File: src/rtl/alu_pkg.sv
// Shared opcodes, FSM state encoding and float field helpers for the sequential ALU.
package alu_pkg;

  localparam int DEF_WIDTH = 16;
  localparam int DEF_EXP_W = 8;
  localparam int DEF_MAN_W = 7;

  localparam logic [3:0] OP_ADD  = 4'h0;
  localparam logic [3:0] OP_INVF = 4'h1;
  localparam logic [3:0] OP_ADDF = 4'h2;
  localparam logic [3:0] OP_MULF = 4'h3;
  localparam logic [3:0] OP_AND  = 4'h4;
  localparam logic [3:0] OP_OR   = 4'h5;
  localparam logic [3:0] OP_XOR  = 4'h6;
  localparam logic [3:0] OP_ANY  = 4'h7;
  localparam logic [3:0] OP_DUP  = 4'h8;
  localparam logic [3:0] OP_SHR  = 4'h9;
  localparam logic [3:0] OP_F2I  = 4'hA;
  localparam logic [3:0] OP_I2F  = 4'hB;

  typedef enum logic [2:0] {
    ST_IDLE   = 3'd0,
    ST_UNPACK = 3'd1,
    ST_EXEC   = 3'd2,
    ST_NORM   = 3'd3,
    ST_DONE   = 3'd4
  } state_t;

  // Field slicers work on a zero-extended word so they serve any float geometry up to 32 bits.
  function automatic logic fp_sign(input logic [31:0] x, input int exp_w, input int man_w);
    return x[exp_w + man_w];
  endfunction

  function automatic logic [31:0] fp_exp(input logic [31:0] x, input int exp_w, input int man_w);
    return (x >> man_w) & ((32'd1 << exp_w) - 32'd1);
  endfunction

  function automatic logic [31:0] fp_man(input logic [31:0] x, input int man_w);
    return x & ((32'd1 << man_w) - 32'd1);
  endfunction

endpackage

File: src/rtl/alu_seq_lzc.sv
// Combinational leading-zero count; an all-zero vector reports W.
module lead_zero_count import alu_pkg::*; #(
  parameter int W = 16
) (
  input  logic [W-1:0]             vec,
  output logic [$clog2(W+1)-1:0]   count
);
  localparam int CW = $clog2(W + 1);

  // Scan upward so the highest set bit is the last one to update the count
  always_comb begin
    count = CW'(W);
    for (int i = 0; i < W; i++) begin
      count = vec[i] ? CW'(W - 1 - i) : count;
    end
  end
endmodule

File: src/rtl/alu_seq.sv
// Handshaked multi-cycle ALU: integer ops finish in one cycle, float ops run
// UNPACK -> EXEC -> NORM before the result is presented.
module alu_seq import alu_pkg::*; #(
  parameter int WIDTH = 16,
  parameter int EXP_W = 8,
  parameter int MAN_W = 7
) (
  input  logic             clk,
  input  logic             reset,
  input  logic             in_valid,
  output logic             in_ready,
  input  logic [4:0]       op,
  input  logic [WIDTH-1:0] in1,
  input  logic [WIDTH-1:0] in2,
  output logic             out_valid,
  input  logic             out_ready,
  output logic [WIDTH-1:0] result,
  output logic             err
);
  localparam int BIAS = 2**(EXP_W-1) - 1;
  localparam int MW   = MAN_W + 1;
  localparam int NV   = (WIDTH > 2*MW) ? WIDTH : 2*MW;
  localparam int XW   = EXP_W + 3;
  localparam int CW   = $clog2(NV + 1);
  localparam logic signed [XW-1:0] X_ZERO = XW'(0);
  localparam logic signed [XW-1:0] X_ONE  = XW'(1);
  localparam logic signed [XW-1:0] X_MAN  = XW'(MAN_W);
  localparam logic signed [XW-1:0] X_SAT  = XW'(WIDTH - 1);
  localparam logic signed [XW-1:0] X_EMAX = XW'(2**EXP_W - 1);

  state_t state_r;
  logic [3:0]       code_r;
  logic [WIDTH-1:0] a_r, b_r, dres_r;
  logic             sa_r, sb_r, direct_r, sg_r;
  logic [EXP_W-1:0] ea_r, eb_r;
  logic [MW-1:0]    ma_r, mb_r;
  logic [NV-1:0]    nv_r;
  logic signed [XW-1:0] ex_r;

  logic [WIDTH-1:0] int_res_s;
  logic             int_err_s, float_s;

  // One-cycle integer results and float dispatch, decoded straight off the input bus
  always_comb begin
    int_res_s = in1;
    int_err_s = 1'b0;
    float_s   = 1'b0;
    if (op[4]) begin
      int_res_s = in1;
    end else begin
      case (op[3:0])
        OP_ADD:  int_res_s = in1 + in2;
        OP_INVF: begin int_res_s = '0; int_err_s = 1'b1; end
        OP_AND:  int_res_s = in1 & in2;
        OP_OR:   int_res_s = in1 | in2;
        OP_XOR:  int_res_s = in1 ^ in2;
        OP_ANY:  int_res_s = {{(WIDTH-1){1'b0}}, |in1};
        OP_DUP:  int_res_s = in1;
        OP_SHR:  int_res_s = in1 >> 1'b1;
        OP_ADDF, OP_MULF, OP_F2I, OP_I2F: float_s = 1'b1;
        default: int_res_s = in1;
      endcase
    end
  end

  logic za_s, zb_s, ia_s, ib_s, a_big_s, sbig_s;
  logic [EXP_W-1:0] ediff_s, ebig_s;
  logic [MW-1:0]    mbig_s, msml_s, msml_sh_s;
  logic [MW:0]      sum_s;
  logic [2*MW-1:0]  prod_s;
  logic [WIDTH-1:0] abs_s, f2i_mag_s, x_dres_s;
  logic signed [XW-1:0] fe_s, x_ex_s;
  logic [NV-1:0]    x_nv_s;
  logic             x_direct_s, x_sg_s;

  assign za_s = (ea_r == '0);
  assign zb_s = (eb_r == '0);
  assign ia_s = &ea_r;
  assign ib_s = &eb_r;

  // EXEC: produce either a finished word or an (unnormalised value, exponent, sign) triple
  always_comb begin
    a_big_s   = (ea_r > eb_r) || ((ea_r == eb_r) && (ma_r >= mb_r));
    ediff_s   = a_big_s ? (ea_r - eb_r) : (eb_r - ea_r);
    ebig_s    = a_big_s ? ea_r : eb_r;
    sbig_s    = a_big_s ? sa_r : sb_r;
    mbig_s    = a_big_s ? ma_r : mb_r;
    msml_s    = a_big_s ? mb_r : ma_r;
    msml_sh_s = (ediff_s >= EXP_W'(MW)) ? '0 : (msml_s >> ediff_s);
    sum_s     = (sa_r == sb_r) ? ({1'b0, mbig_s} + {1'b0, msml_sh_s})
                               : ({1'b0, mbig_s} - {1'b0, msml_sh_s});
    prod_s    = {{MW{1'b0}}, ma_r} * {{MW{1'b0}}, mb_r};
    abs_s     = a_r[WIDTH-1] ? (~a_r + WIDTH'(1)) : a_r;
    fe_s      = XW'(ea_r) - XW'(BIAS);
    f2i_mag_s = (fe_s >= X_MAN) ? (WIDTH'(ma_r) << (fe_s - X_MAN))
                                : (WIDTH'(ma_r) >> (X_MAN - fe_s));
    x_direct_s = 1'b0;
    x_dres_s   = '0;
    x_nv_s     = '0;
    x_ex_s     = X_ZERO;
    x_sg_s     = 1'b0;
    case (code_r)
      OP_ADDF: begin
        if (za_s)      begin x_direct_s = 1'b1; x_dres_s = b_r; end
        else if (zb_s) begin x_direct_s = 1'b1; x_dres_s = a_r; end
        else if (ia_s) begin x_direct_s = 1'b1; x_dres_s = a_r; end
        else if (ib_s) begin x_direct_s = 1'b1; x_dres_s = b_r; end
        else begin
          x_nv_s = NV'(sum_s) << (NV - MW - 1);
          x_ex_s = XW'(ebig_s) + X_ONE;
          x_sg_s = sbig_s;
        end
      end
      OP_MULF: begin
        x_sg_s = sa_r ^ sb_r;
        if (za_s || zb_s) begin
          x_direct_s = 1'b1;
          x_dres_s   = {x_sg_s, {(WIDTH-1){1'b0}}};
        end else if (ia_s || ib_s) begin
          x_direct_s = 1'b1;
          x_dres_s   = {x_sg_s, {EXP_W{1'b1}}, {MAN_W{1'b0}}};
        end else begin
          x_nv_s = NV'(prod_s) << (NV - 2*MW);
          x_ex_s = XW'(ea_r) + XW'(eb_r) - XW'(BIAS) + X_ONE;
        end
      end
      OP_I2F: begin
        x_nv_s = NV'(abs_s);
        x_ex_s = XW'(BIAS + NV - 1);
        x_sg_s = a_r[WIDTH-1];
      end
      OP_F2I: begin
        x_direct_s = 1'b1;
        if (fe_s >= X_SAT) begin
          x_dres_s = sa_r ? {1'b1, {(WIDTH-1){1'b0}}} : {1'b0, {(WIDTH-1){1'b1}}};
        end else if (fe_s < X_ZERO) begin
          x_dres_s = '0;
        end else begin
          x_dres_s = sa_r ? (~f2i_mag_s + WIDTH'(1)) : f2i_mag_s;
        end
      end
      default: begin
        x_direct_s = 1'b1;
        x_dres_s   = '0;
      end
    endcase
  end

  logic [CW-1:0]    lz_s;
  logic [NV-1:0]    norm_sh_s;
  logic signed [XW-1:0] fexp_s;
  logic [MAN_W-1:0] man_s;
  logic [WIDTH-1:0] norm_res_s;

  lead_zero_count #(.W(NV)) u_lzc (
    .vec   (nv_r),
    .count (lz_s)
  );

  // NORM: left-justify, rebuild the exponent and clamp to zero/inf
  always_comb begin
    norm_sh_s = nv_r << lz_s;
    fexp_s    = ex_r - XW'(lz_s);
    man_s     = MAN_W'(norm_sh_s >> (NV - 1 - MAN_W));
    if (direct_r) begin
      norm_res_s = dres_r;
    end else if (nv_r == '0) begin
      norm_res_s = '0;
    end else if (fexp_s >= X_EMAX) begin
      norm_res_s = {sg_r, {EXP_W{1'b1}}, {MAN_W{1'b0}}};
    end else if (fexp_s < X_ONE) begin
      norm_res_s = {sg_r, {(WIDTH-1){1'b0}}};
    end else begin
      norm_res_s = {sg_r, fexp_s[EXP_W-1:0], man_s};
    end
  end

  // Control FSM with the pipeline registers and registered handshake outputs
  always_ff @(posedge clk or posedge reset) begin
    if (reset) begin
      state_r   <= ST_IDLE;
      in_ready  <= 1'b0;
      out_valid <= 1'b0;
      result    <= '0;
      err       <= 1'b0;
      code_r    <= OP_ADD;
      a_r <= '0; b_r <= '0; dres_r <= '0;
      sa_r <= 1'b0; sb_r <= 1'b0; direct_r <= 1'b0; sg_r <= 1'b0;
      ea_r <= '0; eb_r <= '0; ma_r <= '0; mb_r <= '0;
      nv_r <= '0; ex_r <= X_ZERO;
    end else begin
      case (state_r)
        ST_IDLE: begin
          if (in_valid && in_ready) begin
            a_r      <= in1;
            b_r      <= in2;
            code_r   <= op[3:0];
            in_ready <= 1'b0;
            if (float_s) begin
              state_r <= ST_UNPACK;
            end else begin
              result    <= int_res_s;
              err       <= int_err_s;
              out_valid <= 1'b1;
              state_r   <= ST_DONE;
            end
          end else begin
            in_ready <= 1'b1;
          end
        end
        ST_UNPACK: begin
          sa_r    <= fp_sign(32'(a_r), EXP_W, MAN_W);
          sb_r    <= fp_sign(32'(b_r), EXP_W, MAN_W);
          ea_r    <= EXP_W'(fp_exp(32'(a_r), EXP_W, MAN_W));
          eb_r    <= EXP_W'(fp_exp(32'(b_r), EXP_W, MAN_W));
          ma_r    <= {1'b1, MAN_W'(fp_man(32'(a_r), MAN_W))};
          mb_r    <= {1'b1, MAN_W'(fp_man(32'(b_r), MAN_W))};
          state_r <= ST_EXEC;
        end
        ST_EXEC: begin
          direct_r <= x_direct_s;
          dres_r   <= x_dres_s;
          nv_r     <= x_nv_s;
          ex_r     <= x_ex_s;
          sg_r     <= x_sg_s;
          state_r  <= ST_NORM;
        end
        ST_NORM: begin
          result    <= norm_res_s;
          err       <= 1'b0;
          out_valid <= 1'b1;
          state_r   <= ST_DONE;
        end
        ST_DONE: begin
          if (out_ready) begin
            out_valid <= 1'b0;
            in_ready  <= 1'b1;
            state_r   <= ST_IDLE;
          end else begin
            out_valid <= 1'b1;
          end
        end
        default: begin
          state_r  <= ST_IDLE;
          in_ready <= 1'b0;
        end
      endcase
    end
  end
endmodule

File: config.mk
export PLATFORM = asap7
export DESIGN_NAME = alu_seq
export DESIGN_NICKNAME = d
export VERILOG_FILES = /design/src/rtl/alu_pkg.sv /design/src/rtl/alu_seq_lzc.sv /design/src/rtl/alu_seq.sv
export SDC_FILE = /design/constraint.sdc
export NUM_CORES = 1
export LEC_CHECK = 0
export BUFFER_PORTS_ARGS = -buffer_cell BUFx4_ASAP7_75t_R
export CORE_UTILIZATION = 50
export CORNER = WC
export DETAILED_ROUTE_END_ITERATION = 8
export PLACE_DENSITY = 0.71
export SYNTH_ARGS = -nofsm -noshare
export SYNTH_HDL_FRONTEND = slang
export SYNTH_SLANG_ARGS = --single-unit
File: constraint.sdc
# times in ps, capacitances in fF
create_clock -name clk -period 1095 [get_ports clk]
set_input_delay 164.25 -clock clk [delete_from_list [all_inputs] [get_ports clk]]
set_output_delay 164.25 -clock clk [all_outputs]
set_load 5 [all_outputs]
File: asap7_excerpts/config.mk
# From asap7/config.mk (excerpt)
# A value set with ?= is a default, which the design's own settings replace.
export DONT_USE_CELLS          = *x1p*_ASAP7* *xp*_ASAP7*
export DONT_USE_CELLS          += SDF* ICG*
export MIN_ROUTING_LAYER       ?= M2
export MIN_CLK_ROUTING_LAYER   ?= M4
export MAX_ROUTING_LAYER       ?= M7
File: asap7_excerpts/tech.lef
# From asap7/lef/asap7_tech_1x_201209.lef (excerpt)
LAYER M1
  TYPE ROUTING ;
  DIRECTION VERTICAL ;
  PITCH 0.036 ;
  WIDTH 0.018 ;
END M1
LAYER M2
  TYPE ROUTING ;
  DIRECTION HORIZONTAL ;
  WIDTH 0.018 ;
  PITCH 0.045 0.036 ;
END M2
LAYER M3
  TYPE ROUTING ;
  DIRECTION VERTICAL ;
  PITCH 0.036 ;
  WIDTH 0.018 ;
END M3
LAYER M4
  TYPE ROUTING ;
  DIRECTION HORIZONTAL ;
  PITCH 0.048 ;
  WIDTH 0.024 ;
END M4
LAYER M5
  TYPE ROUTING ;
  DIRECTION VERTICAL ;
  PITCH 0.048 ;
  WIDTH 0.024 ;
END M5
LAYER M6
  TYPE ROUTING ;
  DIRECTION HORIZONTAL ;
  PITCH 0.064 ;
  WIDTH 0.032 ;
END M6
LAYER M7
  TYPE ROUTING ;
  DIRECTION VERTICAL ;
  PITCH 0.064 ;
  WIDTH 0.032 ;
  TYPE ROUTING ;
  DIRECTION VERTICAL ;
END M7
# From asap7/lef/asap7sc7p5t_28_R_1x_220121a.lef (excerpt)
SITE asap7sc7p5t
  CLASS CORE ;
  SIZE 0.054 BY 0.270 ;
END asap7sc7p5t
File: asap7_excerpts/setRC.tcl
# From asap7/setRC.tcl (excerpt)
# kohm/um and fF/um, for estimates until the routed wires are extracted.
set_layer_rc -layer M2 -resistance 4.62311E-02 -capacitance 1.84542E-01
set_layer_rc -layer M3 -resistance 3.63251E-02 -capacitance 1.53955E-01
set_layer_rc -layer M4 -resistance 2.03083E-02 -capacitance 1.89434E-01
set_layer_rc -layer M5 -resistance 1.93005E-02 -capacitance 1.71593E-01
set_layer_rc -layer M6 -resistance 1.18619E-02 -capacitance 1.76146E-01
set_layer_rc -layer M7 -resistance 1.25311E-02 -capacitance 1.47030E-01
set_wire_rc -signal -resistance 3.23151E-02 -capacitance 1.73323E-01
set_wire_rc -clock -resistance 5.13971E-02 -capacitance 1.44549E-01
File: asap7_excerpts/cells.lib
/* An excerpt, not the whole library; the values are those that the flow read. Cells: for some kinds
   of gate, the type with the most total area after synthesis (run 1). Some cells of the worst setup
   path after layout (run 1) are included. Delay tables are given for some arcs of that path, cut to
   the rows and columns near its slews and loads. Of an arc's conditions, only those that set its
   delay on the path are kept. The other tables are samples, cut to their first index points. All
   files have the units and conditions of the first. Other cells, attributes and tables are omitted.
   */
/* asap7/lib/NLDM/asap7sc7p5t_AO_RVT_SS_nldm_211120.lib.gz */
library (asap7sc7p5t_AO_RVT_SS_nldm_211120) {
  delay_model : table_lookup;
  capacitive_load_unit (1,ff);
  leakage_power_unit : "1pW";
  time_unit : "1ps";
  voltage_unit : "1V";
  nom_temperature : 100;
  nom_voltage : 0.63;
  operating_conditions (PVT_0P63V_100C) {
    process : 1;
    temperature : 100;
    voltage : 0.63;
  }
  lu_table_template (delay_template_7x7_x1) {
    variable_1 : input_net_transition;
    variable_2 : total_output_net_capacitance;
  }
  cell (AO21x1_ASAP7_75t_R) {
    area : 0.08748;
    leakage_power () {
      value : 1595.57;
    }
    pin (Y) {
      direction : output;
      function : "(A1 * A2) + (B)";
      max_capacitance : 46.08;
    }
    pin (A1) {
      direction : input;
      capacitance : 0.514506;
      rise_capacitance : 0.514506;
      fall_capacitance : 0.50706;
    }
    pin (A2) {
      direction : input;
      capacitance : 0.528252;
      rise_capacitance : 0.528014;
      fall_capacitance : 0.528252;
    }
    pin (B) {
      direction : input;
      capacitance : 0.529141;
      rise_capacitance : 0.525341;
      fall_capacitance : 0.529141;
    }
  }
  cell (AOI221x1_ASAP7_75t_R) {
    area : 0.20412;
    pin (Y) {
      direction : output;
      function : "(!A1 * !B1 * !C) + (!A1 * !B2 * !C) + (!A2 * !B1 * !C) + (!A2 * !B2 * !C)";
      max_capacitance : 46.08;
      timing () {
        related_pin : "C";
        timing_sense : negative_unate;
        timing_type : combinational;
        when : "(A1 * !A2 * B1 * !B2)";
        cell_fall (delay_template_7x7_x1) {
          index_1 ("40, 80");
          index_2 ("1.44, 2.88");
          values ( \
            "32.4165, 43.456", \
            "44.6234, 58.412" \
          );
        }
      }
    }
    pin (A1) {
      direction : input;
      capacitance : 0.820883;
      rise_capacitance : 0.808829;
      fall_capacitance : 0.820883;
    }
    pin (A2) {
      direction : input;
      capacitance : 0.775728;
      rise_capacitance : 0.771825;
      fall_capacitance : 0.775728;
    }
    pin (B1) {
      direction : input;
      capacitance : 0.822134;
      rise_capacitance : 0.813827;
      fall_capacitance : 0.822134;
    }
    pin (B2) {
      direction : input;
      capacitance : 0.782233;
      rise_capacitance : 0.77932;
      fall_capacitance : 0.782233;
    }
    pin (C) {
      direction : input;
      capacitance : 0.816621;
      rise_capacitance : 0.816621;
      fall_capacitance : 0.814927;
    }
  }
}
/* asap7/lib/NLDM/asap7sc7p5t_INVBUF_RVT_SS_nldm_220122.lib.gz */
library (asap7sc7p5t_INVBUF_RVT_SS_nldm_211120) {
  lu_table_template (delay_template_7x7_x1) {
    variable_1 : input_net_transition;
    variable_2 : total_output_net_capacitance;
  }
  cell (BUFx2_ASAP7_75t_R) {
    area : 0.0729;
    pin (Y) {
      direction : output;
      function : "A";
      max_capacitance : 92.16;
      timing () {
        related_pin : "A";
        timing_sense : positive_unate;
        timing_type : combinational;
        cell_fall (delay_template_7x7_x1) {
          index_1 ("10, 20");
          index_2 ("1.44, 2.88, 5.76");
          values ( \
            "29.3422, 33.9744, 41.8852", \
            "32.9584, 37.607, 45.5072" \
          );
        }
      }
    }
    pin (A) {
      direction : input;
      capacitance : 0.5065;
      rise_capacitance : 0.5065;
      fall_capacitance : 0.506375;
    }
  }
}
/* asap7/lib/NLDM/asap7sc7p5t_OA_RVT_SS_nldm_211120.lib.gz */
library (asap7sc7p5t_OA_RVT_SS_nldm_211120) {
  lu_table_template (delay_template_7x7_x1) {
    variable_1 : input_net_transition;
    variable_2 : total_output_net_capacitance;
  }
  cell (OA211x2_ASAP7_75t_R) {
    area : 0.11664;
    pin (Y) {
      direction : output;
      function : "(A1 * B * C) + (A2 * B * C)";
      max_capacitance : 92.16;
      timing () {
        related_pin : "B";
        timing_sense : positive_unate;
        timing_type : combinational;
        when : "(A1 * !A2 * C)";
        cell_fall (delay_template_7x7_x1) {
          index_1 ("5, 10, 20, 40");
          index_2 ("2.88, 5.76, 11.52");
          values ( \
            "58.8562, 68.9501, 85.4971", \
            "60.556, 70.6417, 87.2095", \
            "63.7964, 73.8898, 90.4312", \
            "70.8505, 80.9167, 97.4909" \
          );
        }
      }
    }
    pin (A1) {
      direction : input;
      capacitance : 0.452518;
      rise_capacitance : 0.450054;
      fall_capacitance : 0.452518;
    }
    pin (A2) {
      direction : input;
      capacitance : 0.481403;
      rise_capacitance : 0.481403;
      fall_capacitance : 0.480953;
    }
    pin (B) {
      direction : input;
      capacitance : 0.364942;
      rise_capacitance : 0.364942;
      fall_capacitance : 0.359935;
    }
    pin (C) {
      direction : input;
      capacitance : 0.375156;
      rise_capacitance : 0.375156;
      fall_capacitance : 0.368269;
    }
  }
  cell (OA21x2_ASAP7_75t_R) {
    area : 0.10206;
    leakage_power () {
      value : 2495.68;
    }
    pin (Y) {
      direction : output;
      function : "(A1 * B) + (A2 * B)";
      max_capacitance : 92.16;
    }
    pin (A1) {
      direction : input;
      capacitance : 0.513005;
      rise_capacitance : 0.508331;
      fall_capacitance : 0.513005;
    }
    pin (A2) {
      direction : input;
      capacitance : 0.542924;
      rise_capacitance : 0.542924;
      fall_capacitance : 0.542145;
    }
    pin (B) {
      direction : input;
      capacitance : 0.531608;
      rise_capacitance : 0.531608;
      fall_capacitance : 0.525547;
    }
  }
}
/* asap7/lib/NLDM/asap7sc7p5t_SEQ_RVT_SS_nldm_220123.lib */
library (asap7sc7p5t_SEQ_RVT_SS_nldm_220123) {
  power_lut_template (passive_power_template_7x1) {
    variable_1 : input_transition_time;
  }
  cell (DFFASRHQNx1_ASAP7_75t_R) {
    area : 0.37908;
    leakage_power () {
      value : 4004.39;
    }
    pin (QN) {
      direction : output;
      function : "IQN";
      max_capacitance : 46.08;
    }
    pin (CLK) {
      direction : input;
      capacitance : 0.433982;
      rise_capacitance : 0.433982;
      fall_capacitance : 0.433396;
      internal_power () {
        when : "(!D * !RESETN * !SETN * !QN)";
        rise_power (passive_power_template_7x1) {
          index_1 ("5, 10");
          values ( \
            "0.212268, 0.210696" \
          );
        }
      }
    }
    pin (D) {
      direction : input;
      capacitance : 0.527811;
      rise_capacitance : 0.527811;
      fall_capacitance : 0.521693;
    }
    pin (RESETN) {
      direction : input;
      capacitance : 0.704025;
      rise_capacitance : 0.704025;
      fall_capacitance : 0.701066;
    }
    pin (SETN) {
      direction : input;
      capacitance : 1.02641;
      rise_capacitance : 1.02641;
      fall_capacitance : 1.0259;
    }
    ff (IQN,IQNN) {
      clear : "!SETN";
      clocked_on : "CLK";
      next_state : "!D";
      preset : "!RESETN";
    }
  }
}
/* asap7/lib/NLDM/asap7sc7p5t_SIMPLE_RVT_SS_nldm_211120.lib.gz */
library (asap7sc7p5t_SIMPLE_RVT_SS_nldm_211120) {
  lu_table_template (delay_template_7x7_x1) {
    variable_1 : input_net_transition;
    variable_2 : total_output_net_capacitance;
  }
  cell (AND2x2_ASAP7_75t_R) {
    area : 0.08748;
    pin (Y) {
      direction : output;
      function : "(A * B)";
      max_capacitance : 92.16;
      timing () {
        related_pin : "B";
        timing_sense : positive_unate;
        timing_type : combinational;
        cell_fall (delay_template_7x7_x1) {
          index_1 ("20, 40");
          index_2 ("1.44, 2.88");
          values ( \
            "33.7086, 38.4094", \
            "40.9098, 45.5245" \
          );
        }
      }
    }
    pin (A) {
      direction : input;
      capacitance : 0.447496;
      rise_capacitance : 0.447496;
      fall_capacitance : 0.437154;
    }
    pin (B) {
      direction : input;
      capacitance : 0.490388;
      rise_capacitance : 0.489888;
      fall_capacitance : 0.490388;
    }
  }
  cell (FAx1_ASAP7_75t_R) {
    area : 0.20412;
    pin (CON) {
      direction : output;
      function : "(!A * !B) + (!A * !CI) + (!B * !CI)";
      max_capacitance : 46.08;
      timing () {
        related_pin : "CI";
        timing_sense : negative_unate;
        timing_type : combinational;
        when : "(!A * B)";
        cell_rise (delay_template_7x7_x1) {
          index_1 ("10, 20");
          index_2 ("0.72, 1.44");
          values ( \
            "29.31, 38.8267", \
            "32.0129, 41.5366" \
          );
        }
      }
    }
    pin (SN) {
      direction : output;
      function : "(A * B * !CI) + (A * !B * CI) + (!A * B * CI) + (!A * !B * !CI)";
      max_capacitance : 46.08;
    }
    pin (A) {
      direction : input;
      capacitance : 1.68142;
      rise_capacitance : 1.68142;
      fall_capacitance : 1.67812;
    }
    pin (B) {
      direction : input;
      capacitance : 1.83977;
      rise_capacitance : 1.83875;
      fall_capacitance : 1.83977;
    }
    pin (CI) {
      direction : input;
      capacitance : 1.3961;
      rise_capacitance : 1.3915;
      fall_capacitance : 1.3961;
    }
  }
  cell (NAND2x1_ASAP7_75t_R) {
    area : 0.08748;
    leakage_power () {
      value : 1019.9;
    }
    pin (Y) {
      direction : output;
      function : "(!A) + (!B)";
      max_capacitance : 46.08;
    }
    pin (A) {
      direction : input;
      capacitance : 0.924899;
      rise_capacitance : 0.924899;
      fall_capacitance : 0.89242;
    }
    pin (B) {
      direction : input;
      capacitance : 0.924444;
      rise_capacitance : 0.924352;
      fall_capacitance : 0.924444;
    }
  }
  cell (XNOR2x2_ASAP7_75t_R) {
    area : 0.16038;
    leakage_power () {
      value : 3279.96;
    }
    pin (Y) {
      direction : output;
      function : "(A * B) + (!A * !B)";
      max_capacitance : 92.16;
    }
    pin (A) {
      direction : input;
      capacitance : 0.902191;
      rise_capacitance : 0.901377;
      fall_capacitance : 0.902191;
    }
    pin (B) {
      direction : input;
      capacitance : 0.858791;
      rise_capacitance : 0.858791;
      fall_capacitance : 0.773648;
    }
  }
}
; Cells and area after synthesis (run 1), for the excerpt's cell types
[synth_cell_usage]
columns = cell_type, n, area_um2
row1 = DFFASRHQNx1, 135, 51.176
row2 = OA21x2, 152, 15.513
row3 = XNOR2x2, 96, 15.396
row4 = NAND2x1, 168, 14.697
row5 = AO21x1, 157, 13.734
row6 = BUFx2, 137, 9.987
row7 = OA211x2, 77, 8.981
row8 = FAx1, 42, 8.573
row9 = AND2x2, 85, 7.436
row10 = AOI221x1, 7, 1.429
row11 = other types (36), 882, 90.177
row12 = all cells, 1938, 237.100

; Slew, load and delay along the final worst setup path (run 1)
; Extracted parasitics: loads include the wires, and delays are computed at the effective capacitance, not at the whole load.
[layout_path_start]
kind = register to register
launch_clk_at_ps = 123.5
[layout_arcs]
columns = cell_type, pins, edges, wire_delay_in_ps, in_slew_ps, fanout, output_load_fF, arc_delay_ps
row1 = DFFASRHQNx1, CLK->QN, rise->rise, 0.0, 21.0, 4, 2.87, 102.8
row2 = XNOR2x2, A->Y, rise->fall, 0.2, 62.5, 5, 4.00, 76.0
row3 = NAND2x1, A->Y, fall->rise, 0.4, 33.1, 1, 0.65, 24.2
row4 = AO21x1, B->Y, rise->rise, 0.0, 24.4, 2, 1.47, 31.4
row5 = AOI211x1, A1->Y, rise->fall, 0.1, 27.9, 4, 2.93, 45.7
row6 = BUFx3, A->Y, fall->fall, 0.4, 72.0, 2, 1.15, 44.8
row7 = BUFx2, A->Y, fall->fall, 0.1, 14.1, 2, 1.11, 29.7
row8 = AO21x1, A1->Y, fall->fall, 0.1, 13.1, 1, 0.50, 30.5
row9 = OA211x2, B->Y, fall->fall, 0.0, 12.9, 2, 3.18, 62.3
row10 = XNOR2x1, B->Y, fall->fall, 0.6, 33.7, 2, 1.21, 38.1
row11 = AND2x2, B->Y, fall->fall, 0.1, 24.5, 2, 1.42, 35.2
row12 = OA211x2, C->Y, fall->fall, 0.2, 15.4, 1, 0.90, 56.3
row13 = AO221x2, C->Y, fall->fall, 0.1, 21.3, 5, 3.09, 65.7
row14 = AO32x1, A2->Y, fall->fall, 0.2, 32.1, 1, 0.79, 49.2
row15 = OR4x1, A->Y, fall->fall, 0.1, 19.0, 2, 1.57, 59.3
row16 = AND2x2, B->Y, fall->fall, 0.3, 31.6, 1, 1.50, 38.0
row17 = FAx1, CI->CON, fall->rise, 0.1, 16.6, 1, 0.65, 30.1
row18 = INVx1, A->Y, rise->fall, 0.0, 56.5, 2, 1.14, 24.4
row19 = OA21x2, B->Y, fall->fall, 0.1, 25.3, 1, 1.11, 31.1
row20 = OAI21x1, A1->Y, fall->rise, 0.1, 16.0, 2, 1.99, 26.5
row21 = AOI221x1, C->Y, rise->fall, 0.2, 42.5, 2, 1.63, 34.5
row22 = OR4x1, B->Y, fall->fall, 0.3, 52.2, 1, 0.60, 61.6
row23 = OA211x2, C->Y, fall->fall, 0.1, 21.1, 1, 0.57, 56.8
[layout_capture]
t_arrival_ps = 1181.9
t_required_ps = 1197.4
setup_slack_ps = 15.5

==> results of run 1 <==
placed cells by master, fill, tap and decap left out, types with 17 or more instances in the layout:
master / synthesis / layout
OA211x2: 77 / 77
NOR2x1: 97 / 95
AND2x2: 85 / 85
OAI22x1: 22 / 22
XNOR2x2: 96 / 96
OAI21x1: 23 / 23
MAJx2: 46 / 46
AO32x1: 17 / 17
OA21x2: 152 / 152
AND4x1: 24 / 24
BUFx4: 0 / 59
AOI211x1: 17 / 17
OR4x1: 23 / 23
AO22x1: 24 / 23
AND3x1: 80 / 79
OA22x2: 19 / 19
FAx1: 42 / 42
OR3x1: 65 / 65
AO21x1: 157 / 156
DFFASRHQNx1: 135 / 135
BUFx3: 4 / 23
XOR2x2: 52 / 52
NAND2x1: 168 / 167
AOI21x1: 32 / 32
AO221x1: 48 / 47
TIEHIx1: 1 / 135
BUFx2: 137 / 161
INVx1: 189 / 181
OR2x2: 32 / 32
registers in the layout (all words and copies together), names as in the netlist, 3 cells and up:
name / cells
dres_r: 16
code_r: 4
a_r: 16
ex_r: 10
result: 16
eb_r: 8
b_r: 16
nv_r: 16
ea_r: 8
state_r: 3
mb_r: 7
ma_r: 8
what timing repair did:
| item | CTS | global route |
|---|---|---|
| setup buffers | 11 | 41 |
| pin swaps | 6 | 34 |
| cloned | 0 | 0 |
| gates resized for setup | 6 | 25 |
| setup endpoints to repair | 3 | 13 |
cells by family (layout without fill, tap and decap cells):
kind of cell,count (synthesis),count (layout),synth area share (%)
flip-flops,135,135,21.6
buffers and inverters,339,484,8.34
adder cells (fa/ha/maj),88,88,6.16
other,1,135,0.0184
XOR/XNOR,150,150,10.2
AND/OR/NAND/NOR,596,596,22.7
AO/OA/AOI/OAI,629,629,31.0
area by class of cell:
type	instances	area, µm²
clock inverters	15	4.46
fillers	2412	200
inverters	190	8.47
tie cells	135	5.90
repair buffers	262	22.5
well taps	160	4.67
clock buffers	17	5.31
multi-input cells	1463	166
flip-flops and latches	135	51.2
final timing paths:
check,endpoint,cells after the start,startpoint,slack [ps]
worst max-delay path,nv_r[14]$_DFFE_PP0P_,22,eb_r[3]$_DFFE_PP0P_,16
worst min-delay path,err$_DFFE_PP0P_,1,err$_DFFE_PP0P_,82
worst max register to register,nv_r[14]$_DFFE_PP0P_,22,eb_r[3]$_DFFE_PP0P_,16
worst min register to register,err$_DFFE_PP0P_,1,err$_DFFE_PP0P_,82
max in group asynchronous,ea_r[1]$_DFFE_PP0P_,3,reset,775
min in group asynchronous,result[8]$_DFFE_PP0P_,2,reset,106
per-stage QoR:
step	util [%]	setup TNS, ps
6_report	57.3	0
5_1_grt	57.3	-18.0
4_1_cts	56.6	0
3_5_place_dp	54.2	-45.7
3_3_place_gp	54.2	-16.6
2_1_floorplan	-	0
metal layers:
metal  GRT usage, %  routed length, µm  vias up
M6                0                  0        0
M7                0                  0        -
M2             30.8               2080    11035
M3             26.8               3140     1595
M1                -                  -     7114
M5             1.99                127        0
M4             4.68                949      111
==> flow_summary.json, run 1 <==
{
  "first_pass_iters": 4,
  "worstPathArrival_ps": 1182,
  "grt_use_total_pct": 13.2,
  "cts.reportedPaths.clkPinSlew_ps": 22,
  "finClkSkew_ps": 16.8,
  "cp-start-kind": "flip-flop",
  "max_freq_mhz": 926,
  "synth_commonest_cells": "189 x INVx1, 168 x NAND2x1, 157 x AO21x1",
  "synthArstFlopShare_pct": 100,
  "critPathMostFrequentCell": "OA211x2",
  "worstSkewPairLatency_ps": 125,
  "die_area_um2": 565,
  "syn_area_per_cell_um2": 0.122,
  "diodes": 0,
  "wl_mm": 6.30,
  "maxSlewViolCount": 0,
  "drtAntennaViolNets": 0,
  "port_buffers": 59,
  "rsz0062_at_grt": "yes",
  "cp_max_fo": 5,
  "final_area_um2": 269,
  "hold_ws_ps": 81.9,
  "fin_crit_sh_pct": 98.6,
  "layout.cells.non_filler": 2377,
  "yosysMostFrequentCell": "INVx1",
  "grt_pass1_wl_mm": 9.37,
  "crit_chain": "XNOR2x2 -> NAND2x1 -> AO21x1 -> AOI211x1 -> BUFx3 -> BUFx2 -> AO21x1 -> OA211x2 -> XNOR2x1 -> AND2x2 -> OA211x2 -> AO221x2 -> AO32x1 -> OR4x1 -> AND2x2 -> FAx1 -> INVx1 -> OA21x2 -> OAI21x1 -> AOI221x1 -> OR4x1 -> OA211x2",
  "dpl.hpwl_mm": 4.89,
  "status": "completed",
  "syn2layout_area_growth_pct": 13.4,
  "dp_slack_ps": -19.4,
  "relSlewSlack_pct": 20.6,
  "ctsHoldBuffers": 0,
  "netlist_instances": 1938,
  "die_w_um": 23.8,
  "drv_cap": 0,
  "cts_buffer_depth": 2,
  "drc": 0,
  "routabilityCongestion": 0.628,
  "rows": 80,
  "grt.overflow.total": 0,
  "clock-sinks": 135,
  "hold_path_class": "reg -> reg",
  "hold_viol_final": 0,
  "io_pins": 60,
  "drtIter0Drc": 659,
  "drive_above_1_share_pct": 40.4,
  "synth.ff_latch_count": 135,
  "critPathRequiredTime_ps": 1197,
  "synthesis.area_um2": 237,
  "vias_per_cell": 8.35,
  "grt_pass1_vias": 17082,
  "final.min_clock_period_ps": 1079,
  "synth.yosys.seq_area_share_pct": 21.6,
  "die_height_um": 23.8,
  "synth_area_leaders": "DFFASRHQNx1 22%, OA21x2 6.5%, XNOR2x2 6.5%",
  "endpoint_kind": "flip-flop",
  "setup_ws_ps": 15.5,
  "post_drt_wl_per_cell_um": 2.65,
  "crit_slowest_cell": "DFFASRHQNx1",
  "critPathTopFamily": "compound AO/OA/AOI/OAI gates",
  "htreeDepth": 4,
  "ys_types": 46,
  "vias": 19855,
  "layout.nets": 2287,
  "worst-path-buf-inv": 3,
  "tightest_slew_ps": 254,
  "start_util_pct": 50.6,
  "cts_buffers": 17,
  "dp.cells": 2293,
  "yosys_most_used_dff": "DFFASRHQNx1",
  "crit_type": "reg -> reg",
  "finalSetupViolCount": 0,
  "yosysTopAreaCellShare_pct": 21.6,
  "ctsRootBufferMaster": "BUFx8",
  "grt_max_degree": 84,
  "ys_warn_count": 1,
  "yosys.area.top_type": "DFFASRHQNx1",
  "fp.coreArea_um2": 469,
  "cts_tree": "built",
  "cpPeakStageDelay_ps": 103,
  "postPlaceCellArea_um2": 254
}
Power of run 1 is left out: the tool's default activity adds up to more than one toggle a clock period on the data nets, which glitch-free logic cannot reach.
==> inputs of run 2 (changes only) <==
CORE_ASPECT_RATIO = 1.1   (was not set)
CTS_BUF_LIST = BUFx8_ASAP7_75t_R   (was not set)
RECOVER_POWER = 100   (was not set)
==> run 2 against run 1 <==
  * The flow now finishes with violations (max-capacitance violations, max-slew violations)
  * Worst setup slack worse by 5.9 ps
  * Final area down 3.1%
  * Global-route usage decreased by 0.093 points
  * Routed wire length is 2.0% lower
  * Count of clock-buffer cells in the layout grew 2
  * Sequential share of layout area rose by 0.61 points
  * Hold slack lost 0.18 ps
  * Sequential cell count stayed put
  * Non-clock buffer count is 42 lower
  * Register-to-register slack worse by 6 ps
  * Largest cell class unchanged
==> flow_summary.json, run 2 (same netlist as run 1, synthesis figures left out) <==
{
  "dpl.hpwl_mm": 4.88,
  "die_w_um": 22.8,
  "drv_cap": 1,
  "drtAntennaViolNets": 0,
  "syn2layout_area_growth_pct": 9.87,
  "grt_pass1_wl_mm": 9.31,
  "io_pins": 60,
  "max_freq_mhz": 921,
  "tightest_slew_ps": 847,
  "start_util_pct": 50.4,
  "drtIter0Drc": 704,
  "hold_path_class": "reg -> reg",
  "grt.overflow.total": 0,
  "die_height_um": 24.8,
  "cp_max_fo": 10,
  "clock-sinks": 135,
  "crit_type": "reg -> reg",
  "diodes": 0,
  "vias_per_cell": 8.29,
  "status": "finished with violations",
  "drc": 0,
  "first_pass_iters": 4,
  "final.min_clock_period_ps": 1085,
  "grt_pass1_vias": 16999,
  "rsz0062_at_grt": "yes",
  "cts.reportedPaths.clkPinSlew_ps": 25,
  "finClkSkew_ps": 7.32,
  "grt_max_degree": 78,
  "final_common_cell": "INVx1",
  "fin_crit_sh_pct": 99.1,
  "cts_buffer_depth": 2,
  "worstSkewPairLatency_ps": 95,
  "violations": "max-capacitance violations, max-slew violations",
  "grt_use_total_pct": 13.1,
  "htreeDepth": 4,
  "finalSetupViolCount": 0,
  "cts_tree": "built",
  "post_drt_wl_per_cell_um": 2.63,
  "worstPathArrival_ps": 1170,
  "drive_above_1_share_pct": 38.8,
  "maxSlewViolCount": 262,
  "port_buffers": 59,
  "hold_viol_final": 0,
  "ctsHoldBuffers": 0,
  "die_area_um2": 565,
  "ctsRootBufferMaster": "BUFx8",
  "cts_buffers": 17,
  "layout.nets": 2245,
  "vias": 19432,
  "cp-start-kind": "flip-flop",
  "rows": 84,
  "routabilityCongestion": 0.642,
  "critPathRequiredTime_ps": 1179,
  "wl_mm": 6.17,
  "fp.coreArea_um2": 470,
  "setup_ws_ps": 9.64,
  "endpoint_kind": "flip-flop",
  "dp_slack_ps": -9.37,
  "final_cell_mix": "187 x INVx1, 167 x NAND2x1, 157 x AO21x1, 152 x OA21x2",
  "relSlewSlack_pct": -165
}
## run 2: layout make-up
type | count | area [µm²]
clock buffers | 19 | 3.32
clock inverters | 13 | 2.00
fillers | 2524 | 210
inverters | 190 | 8.35
multi-input cells | 1463 | 166
flip-flops and latches | 135 | 51.2
well taps | 168 | 4.90
tie cells | 135 | 5.90
repair buffers | 220 | 18.6
## run 2: what timing repair did
item                       4_1_cts  5_1_grt
setup endpoints to repair        2       15
gates cloned                     0        0
resized for setup                0       10
pin swaps                        2       19
setup buffers                    0       29
## run 2: worst max-delay path, cell delays in order (launching register included)
cell	delay (ps)
DFFASRHQNx1	130
BUFx6f	53
OA211x2	54
OAI22x1	23
MAJx2	46
AOI211x1	36
BUFx3	50
OR3x1	50
OA211x2	56
OA21x2	41
AO21x1	40
AO221x1	69
AO32x1	52
OR4x1	61
AND2x2	37
FAx1	30
INVx1	27
OA21x2	33
OAI21x1	27
AOI221x1	37
OR4x1	61
OA211x2	57
## run 2: metal layers
| layer | part of all wire [%] | routed length (µm) | GRT usage, % | vias to the layer above |
|---|---|---|---|---|
| M1 | - | - | - | 7028 |
| M2 | 33 | 2060 | 29.9 | 10890 |
| M3 | 54 | 3310 | 28.4 | 1413 |
| M4 | 11 | 662 | 2.24 | 99 |
| M5 | 2.2 | 133 | 2.40 | 2 |
| M6 | 0 | 0 | 0 | 0 |
| M7 | 0 | 0 | 0 | - |
## run 2: through the flow
step                      instance area [µm²]  instances  hold WS, ps  TNS [ps]  util [%]
after CTS                                 258       2314         82.3     -1.72      54.9
after detailed placement                  253       2282         82.5     -14.3      53.8
after global placement                    253       2282         81.9     -8.40      53.8
after global routing                      261       2343         84.7     -81.0      55.4
after floorplan                           243       2072         78.8         0         -
final                                     261       2343         81.7         0      55.4
## run 2: final timing paths
kind	to	cells after the start	slack, ps	startpoint
worst max-delay path	nv_r[14]$_DFFE_PP0P_	21	10	ma_r[1]$_DFFE_PP0P_
worst min-delay path	err$_DFFE_PP0P_	1	82	err$_DFFE_PP0P_
worst max register to register	nv_r[14]$_DFFE_PP0P_	21	10	ma_r[1]$_DFFE_PP0P_
worst min register to register	err$_DFFE_PP0P_	1	82	err$_DFFE_PP0P_
max in group asynchronous	ea_r[1]$_DFFE_PP0P_	3	284	reset
min in group asynchronous	nv_r[13]$_DFFE_PP0P_	2	313	reset
Power of run 2 is left out for the same reason.
